[config.mk]
export PLATFORM = asap7
export DESIGN_NAME = alu_sequencer
export DESIGN_NICKNAME = d
export VERILOG_FILES = /design/src/rtl/alu_seq_pkg.sv /design/src/rtl/alu_sequencer_settle_counter.sv /design/src/rtl/alu_sequencer.sv
export SDC_FILE = /design/constraint.sdc
export NUM_CORES = 1
export LEC_CHECK = 0
export BUFFER_PORTS_ARGS = -buffer_cell BUFx2_ASAP7_75t_R
export CAP_MARGIN = 20
export CORE_MARGIN = 2.5
export CORE_UTILIZATION = 39
export CORNER = BC
export DETAILED_ROUTE_END_ITERATION = 8
export GPL_TIMING_DRIVEN = 0
export PLACE_DENSITY = 0.63
export SETUP_SLACK_MARGIN = 10.0
export SLEW_MARGIN = 20
export SYNTH_ARGS = -nofsm -noshare
export SYNTH_HDL_FRONTEND = slang
export SYNTH_SLANG_ARGS = --single-unit
export TNS_END_PERCENT = 10
[constraint.sdc]
# times in ps, capacitances in fF
create_clock -name clk -period 220 [get_ports clk]
set_clock_uncertainty 20 [all_clocks]
set_input_delay 33 -clock clk [delete_from_list [all_inputs] [get_ports clk]]
set_output_delay 33 -clock clk [all_outputs]
set_load 2 [all_outputs]
[src/rtl/alu_seq_pkg.sv]
// ============================================================================
// Module : alu_seq_pkg
// Brief  : Shared types and constants for the ALU sequencer: FSM states,
//          ALU function encoding, instruction class and flag bit positions.
// Rev    : 1.0  initial release
// ============================================================================
`default_nettype none

package alu_seq_pkg;

  // Sequencer phases, in the order an ALU instruction walks through them
  typedef enum logic [2:0] {
    ST_IDLE    = 3'd0,
    ST_DRIVE   = 3'd1,
    ST_ENABLE  = 3'd2,
    ST_LATCH   = 3'd3,
    ST_RELEASE = 3'd4
  } state_t;

  // Function codes as seen by the 3-to-8 decoder (the fff field)
  typedef enum logic [2:0] {
    FN_ADD = 3'b000,
    FN_INC = 3'b001,
    FN_AND = 3'b010,
    FN_OR  = 3'b011,
    FN_XOR = 3'b100,
    FN_NOT = 3'b101,
    FN_SHL = 3'b110,
    FN_CLR = 3'b111
  } fn_t;

  // Upper nibble that marks an ALU-class instruction byte
  localparam logic [3:0] ALU_CLASS = 4'b1000;

  // Bit positions inside the {S,C,Z} flag vector
  localparam int FLAG_Z = 0;
  localparam int FLAG_C = 1;
  localparam int FLAG_S = 2;

  // Only ADD and INC produce a meaningful carry; other functions clear C
  function automatic logic fn_keeps_carry(input logic [2:0] fn);
    return (fn == FN_ADD) || (fn == FN_INC);
  endfunction

endpackage

`default_nettype wire

[src/rtl/alu_sequencer_settle_counter.sv]
// ============================================================================
// Module : settle_counter
// Brief  : 4-bit down-counter with synchronous load, decrement and a zero
//          flag. Times how long the decoder enable dwells while the relay
//          contacts settle.
// Rev    : 1.0  initial release
// ============================================================================
`default_nettype none

module settle_counter (
  input  logic       clk,
  input  logic       rst_n,
  input  logic       load,
  input  logic [3:0] load_val,
  input  logic       dec,
  output logic       zero
);

  logic [3:0] r_count;

  // Load takes priority; decrement stops at zero so the flag stays stable
  always_ff @(posedge clk or negedge rst_n) begin
    if (!rst_n) begin
      r_count <= 4'd0;
    end else if (load) begin
      r_count <= load_val;
    end else if (dec && (r_count != 4'd0)) begin
      r_count <= r_count - 4'd1;
    end
  end

  assign zero = (r_count == 4'd0);

endmodule

`default_nettype wire

[src/rtl/alu_sequencer.sv]
// ============================================================================
// Module : alu_sequencer
// Brief  : Drives the ALU function decoder in relay-safe order (code, then
//          enable, then release), samples the ALU result, strobes the A or D
//          load and updates the {S,C,Z} flags.
//          Optional macro RELAY_SETTLE_EN: enable dwells SETTLE_CYCLES cycles.
// Rev    : 1.0  initial release
// ============================================================================
`default_nettype none

module alu_sequencer
  import alu_seq_pkg::*;
#(
  parameter int SETTLE_CYCLES = 4
) (
  input  logic       clk,
  input  logic       rst_n,
  input  logic       instr_valid,
  input  logic [7:0] instr,
  output logic       instr_ready,
  output logic [2:0] fctn_code,
  output logic       v_en,
  input  logic [7:0] alu_result,
  input  logic       alu_carry,
  output logic       ld_a,
  output logic       ld_d,
  output logic [7:0] data_out,
  output logic [2:0] flags,
  output logic       done,
  output logic       illegal
);

  // A dwell outside 1..15 cannot be represented by the 4-bit settle counter
  if ((SETTLE_CYCLES < 1) || (SETTLE_CYCLES > 15)) begin : g_settle_range_chk
    $error("alu_sequencer: SETTLE_CYCLES must be within 1..15");
  end

  state_t r_state;
  state_t w_next_state;
  logic   r_dst;          // 0 = A, 1 = D
  logic   w_accept;
  logic   w_is_alu;
  logic   w_settle_done;

  assign instr_ready = (r_state == ST_IDLE);
  assign w_accept    = instr_valid && instr_ready;
  assign w_is_alu    = (instr[7:4] == ALU_CLASS);

`ifdef RELAY_SETTLE_EN
  localparam logic [3:0] c_settle_load = 4'(SETTLE_CYCLES - 1);
  logic w_cnt_zero;

  // Loaded while DRIVE so ENABLE starts with SETTLE_CYCLES-1 cycles to go
  settle_counter u_settle_counter (
    .clk      (clk),
    .rst_n    (rst_n),
    .load     (r_state == ST_DRIVE),
    .load_val (c_settle_load),
    .dec      (r_state == ST_ENABLE),
    .zero     (w_cnt_zero)
  );

  assign w_settle_done = w_cnt_zero;
`else
  // Without relay settling the enable phase is a single cycle
  assign w_settle_done = 1'b1;
`endif

  // State register
  always_ff @(posedge clk or negedge rst_n) begin
    if (!rst_n) begin
      r_state <= ST_IDLE;
    end else begin
      r_state <= w_next_state;
    end
  end

  // Next-state decode
  always_comb begin
    w_next_state = r_state;
    case (r_state)
      ST_IDLE:    if (w_accept && w_is_alu) w_next_state = ST_DRIVE;
      ST_DRIVE:   w_next_state = ST_ENABLE;
      ST_ENABLE:  if (w_settle_done) w_next_state = ST_LATCH;
      ST_LATCH:   w_next_state = ST_RELEASE;
      ST_RELEASE: w_next_state = ST_IDLE;
      default:    w_next_state = ST_IDLE;
    endcase
  end

  // Registered strobes and enable, decoded from the state being entered so
  // they line up with the state itself and drop glitch-free on reset
  always_ff @(posedge clk or negedge rst_n) begin
    if (!rst_n) begin
      v_en    <= 1'b0;
      ld_a    <= 1'b0;
      ld_d    <= 1'b0;
      done    <= 1'b0;
      illegal <= 1'b0;
    end else begin
      v_en    <= (w_next_state == ST_ENABLE) || (w_next_state == ST_LATCH);
      ld_a    <= (w_next_state == ST_LATCH) && !r_dst;
      ld_d    <= (w_next_state == ST_LATCH) &&  r_dst;
      done    <= (w_next_state == ST_RELEASE);
      illegal <= w_accept && !w_is_alu;
    end
  end

  // Function code and destination captured at accept; the code is held
  // through IDLE so the decoder never sees a spurious transition
  always_ff @(posedge clk or negedge rst_n) begin
    if (!rst_n) begin
      fctn_code <= FN_ADD;
      r_dst     <= 1'b0;
    end else if (w_accept && w_is_alu) begin
      fctn_code <= instr[2:0];
      r_dst     <= instr[3];
    end
  end

  // Result and condition flags sampled at the end of LATCH
  always_ff @(posedge clk or negedge rst_n) begin
    if (!rst_n) begin
      data_out <= 8'h00;
      flags    <= 3'b000;
    end else if (r_state == ST_LATCH) begin
      data_out      <= alu_result;
      flags[FLAG_Z] <= (alu_result == 8'h00);
      flags[FLAG_S] <= alu_result[7];
      flags[FLAG_C] <= fn_keeps_carry(fctn_code) ? alu_carry : 1'b0;
    end
  end

endmodule

`default_nettype wire

==> reports/results.md <==
| Quantity | Value | Unit |
| --- | --- | --- |
| Result of the run | finished, final reports clean | - |
| Ranking of synthesized cells by area | DFFASRHQNx1_ASAP7_75t_R (52%), INVx1_ASAP7_75t_R (7.8%), OR4x1_ASAP7_75t_R (7.7%), OA21x2_ASAP7_75t_R (6.3%), AND5x1_ASAP7_75t_R (3.2%) | - |
| Post-synthesis cell type with the largest combined area | DFFASRHQNx1_ASAP7_75t_R | - |
| Crit path cell chain | BUFx6f > INVx1 > BUFx3 > BUFx2 | - |
| Total routing resource utilization after global routing | 0.0333 | - |
| Xor/xnor share of the synthesized area | 0.0110 | - |
| Area post-placement | 19.5 | µm² |
| Part of the Yosys area used for sequential elements | 0.518 | - |
| Mean instance size in the synthesized netlist | 0.143 | µm² |
| Library cells used by synthesis | 23 | - |
| Max-slew headroom at the worst pin | 0.790 | - |
| Final wirelength | 332 | µm |
| Die Span X | 11.1 | µm |
| Worst reg2reg path endpoint | fctn_code[2] | - |
| CP Buf/Inv Count | 4 | - |
| Number of cell instances on the worst register-to-register path | 4 | - |
| Setup repair after global routing missed its margin | no | - |
| Worst-Margin Slew | 67.2 | ps |
| GR Layer Usage M4 | 0.0188 | - |
| Total non-filler cell area in the finished layout | 20.1 | µm² |
| Post-Syn Instances | 102 | - |
| Worst hold-check path type | primary input to register | - |
| Count of antenna diodes in the layout | 0 | - |
| Number of warning messages in the yosys log | 1 | - |
| Clock transition at path regs | 25 | ps |
| Crit share post-route | 0.902 | - |
| WHS Endpoint | fctn_code[2] | - |
| Total stage count of the critical path | 4 | - |
| Buffers on Ports | 39 | - |
| Leak Pwr | 9.53 | nW |
| Clock network latency to the later pin of the worst-skew pair | 34 | ps |
| Global-route M3 utilization | 0.0598 | - |
| Flip-flop cell with the highest count after synthesis | DFFASRHQNx1_ASAP7_75t_R | - |
| M2 Usage GRT | 0.0575 | - |
| Detailed placer's ending HPWL | 288 | µm |
| Clock tree sinks | 20 | - |
| Most repeated cell in the gate-level netlist after synthesis | INVx1_ASAP7_75t_R | - |
| Max-slew violation count | 0 | - |
| Final-report setup violation count | 0 | - |
| Total vias in the final route | 1115 | - |
| Number of levels in the clock H-tree | 1 | - |
| Number of filler instances in the final layout | 205 | - |
| TritonRoute pass-1 iters | 2 | - |
| CTS Buffer Depth | 2 | - |
| DRC violation total after the first TritonRoute iteration | 17 | - |
| Hold Crit Start | instr[2] | - |
| Ports placed on the boundary | 40 | - |
| Worst flop-to-flop path startpoint | r_state[1] | - |
| Total Neg Setup Slack | 0 | ps |
| Avg WL per Cell | 1.60 | µm |
| Area fraction of the dominant cell type after synthesis | 0.518 | - |
| Dominant combinational cell family by area after synthesis | simple AND/OR/NAND/NOR gates | - |
| Chip height | 11.1 | µm |
| # Max-Cap Violations | 0 | - |
| Area growth from synthesis to layout | 37.2 | % |
| Leading post-synthesis cells by instance count | INVx1_ASAP7_75t_R (26), DFFASRHQNx1_ASAP7_75t_R (20), OR4x1_ASAP7_75t_R (11) | - |
| Wire length of the first global-routing pass | 526 | µm |
| Category of the worst setup path launch point | register | - |
| Number of cell rows | 21 | - |
| R2R Setup Slk | 49 | ps |
| Routability-driven placement congestion ratio | 0.469 | - |
| Critical Path Sink Type | output pin | - |
| Slowest stage cell on the critical path | DFFASRHQNx1_ASAP7_75t_R | - |
| Worst endpoint data arrival time | 146 | ps |
| Global route hottest layer | M3 | - |
| Final Net Count | 187 | - |
| Adder-cell area share of the yosys netlist | 0 | - |
| Ys async rst share | 1.00 | - |
| Power density over the cells | 35200 | nW/µm² |
| CP delay by family, top | buffers and inverters | - |
| Worst vdd ir | 7.38 | mV |
| Via density per instance | 5.36 | - |
| Worst stage delay on the critical path | 46 | ps |
| Crit path max fanout | 10 | - |
| Minimum hold slack | 1.76 | ps |
| TritonCTS clock tree | built | - |
| Pin count of the biggest net entering global routing | 21 | - |
| Total CTS buffers | 3 | - |
| Hold Vio Cnt, Final | 0 | - |
| Complex-gate fraction of the synthesized area | 0.110 | - |
| Req. time, crit path | 167 | ps |
| Final global-route overflow total | 0 | - |
| Cell depth of the worst hold path | 3 | - |
| Fmax | 5.04 | GHz |
| CTS root buffer | BUFx2_ASAP7_75t_R | - |
| Number of remaining DRC errors | 0 | - |
| Initial core utilization | 0.426 | - |
| Fraction of layout instances using a drive strength above 1 | 0.422 | - |
| Core Region | 34.3 | µm² |
| Die area | 124 | µm² |
| Simple-gate portion of the synthesized area | 0.212 | - |
| #FFs+latches synth | 20 | - |
| Period minus WS final | 198 | ps |
| Vias in the first global route | 1118 | - |
| Count of antenna-violating nets left after detailed routing | 0 | - |
| Kind of critical path | register to output pin | - |
| Synth Cell Area | 14.6 | µm² |
-- worst reg2reg max path, stage by stage (launching register included) --
cell	delay, ps
DFFASRHQNx1_ASAP7_75t_R	45
BUFx6f_ASAP7_75t_R	18
AND4x1_ASAP7_75t_R	32
AND5x1_ASAP7_75t_R	32
AO21x2_ASAP7_75t_R	13
-- layer usage --
| layer | routed length [µm] | vias up |
|---|---|---|
| M1 | - | 439 |
| M2 | 103 | 570 |
| M6 | 0 | 0 |
| M5 | 53 | 0 |
| M3 | 148 | 64 |
| M4 | 27 | 42 |
| M7 | 0 | - |
-- sequential cells by signal, indices dropped and copies added (netlist names) --
signal and count:
data_out 8, done 1, fctn_code 3, flags 2
illegal 1, ld_a 1, ld_d 1, r_dst 1
r_state 2
-- layout by cell type, fill, tap and decap left out --
cell type	netlist	layout
AO21x2_ASAP7_75t_R	1	1
AOI21x1_ASAP7_75t_R	3	3
AND4x1_ASAP7_75t_R	2	2
BUFx6f_ASAP7_75t_R	3	3
NAND2x1_ASAP7_75t_R	1	1
OR3x1_ASAP7_75t_R	2	2
AND2x2_ASAP7_75t_R	2	2
OR4x1_ASAP7_75t_R	11	11
TIEHIx1_ASAP7_75t_R	1	20
NOR2x1_ASAP7_75t_R	1	1
INVx1_ASAP7_75t_R	26	26
OAI21x1_ASAP7_75t_R	2	2
NAND3x2_ASAP7_75t_R	1	1
OR5x1_ASAP7_75t_R	2	2
BUFx2_ASAP7_75t_R	3	47
XOR2x2_ASAP7_75t_R	1	1
INVx3_ASAP7_75t_R	1	1
AND3x1_ASAP7_75t_R	2	2
AND5x1_ASAP7_75t_R	4	4
BUFx3_ASAP7_75t_R	3	3
BUFx8_ASAP7_75t_R	0	1
OA21x2_ASAP7_75t_R	9	9
DFFASRHQNx1_ASAP7_75t_R	20	20
OR2x2_ASAP7_75t_R	1	1
-- metrics by stage --
| step | worst slack, ps | std cells | power (mW) | utilization |
|---|---|---|---|---|
| after floorplan | 56.5 | 121 | 0.528 | - |
| after global placement | 53.4 | 202 | 0.635 | 0.569 |
| after detailed placement | 52.5 | 202 | 0.637 | 0.569 |
| after CTS | 20.8 | 208 | 0.716 | 0.585 |
| after global routing | 14.5 | 208 | 0.739 | 0.585 |
| final | 21.5 | 208 | 0.707 | 0.585 |
-- cell families after synthesis --
group | count (synthesis)
other | 1
buffers and inverters | 36
AOI/OAI and AO/OA | 15
and+or+nand+nor | 29
DFF | 20
xor gates and xnor gates | 1
-- power by group --
part / switching [mW] / leakage [nW] / total [mW] / internal (mW)
Combinational: 0.187 / 6.91 / 0.377 / 0.190
Clock: 0.0415 / 0.283 / 0.0805 / 0.0390
Sequential: 0.0276 / 2.34 / 0.249 / 0.222
Total: 0.257 / 9.53 / 0.707 / 0.450
-- cell type report --
cell class / instances / area (µm²) / area share
plain buffers: 9 / 0.919 / 0.0458
clock buffers: 4 / 0.394 / 0.0196
inverters: 27 / 1.21 / 0.0603
multi-input cells: 45 / 4.87 / 0.243
flip-flops and latches: 20 / 7.58 / 0.378
well taps: 42 / 1.22 / 0.0610
tie cells: 20 / 0.875 / 0.0436
repair buffers: 41 / 2.99 / 0.149
-- what timing repair did --
action	4_1_cts	5_1_grt
endpoints found under the hold margin	20	0
hold buffers	2	0
gates resized for setup	0	0
setup buffers	0	0
-- how the worst max path moves through the flow --
stage,from,to
after floorplan,r_state[1],fctn_code[2]
after global placement,r_state[1],fctn_code[2]
after detailed placement,r_state[1],fctn_code[2]
after CTS,done,done
after global routing,done,done
final,done,done
(Power assumes the default switching activity.)
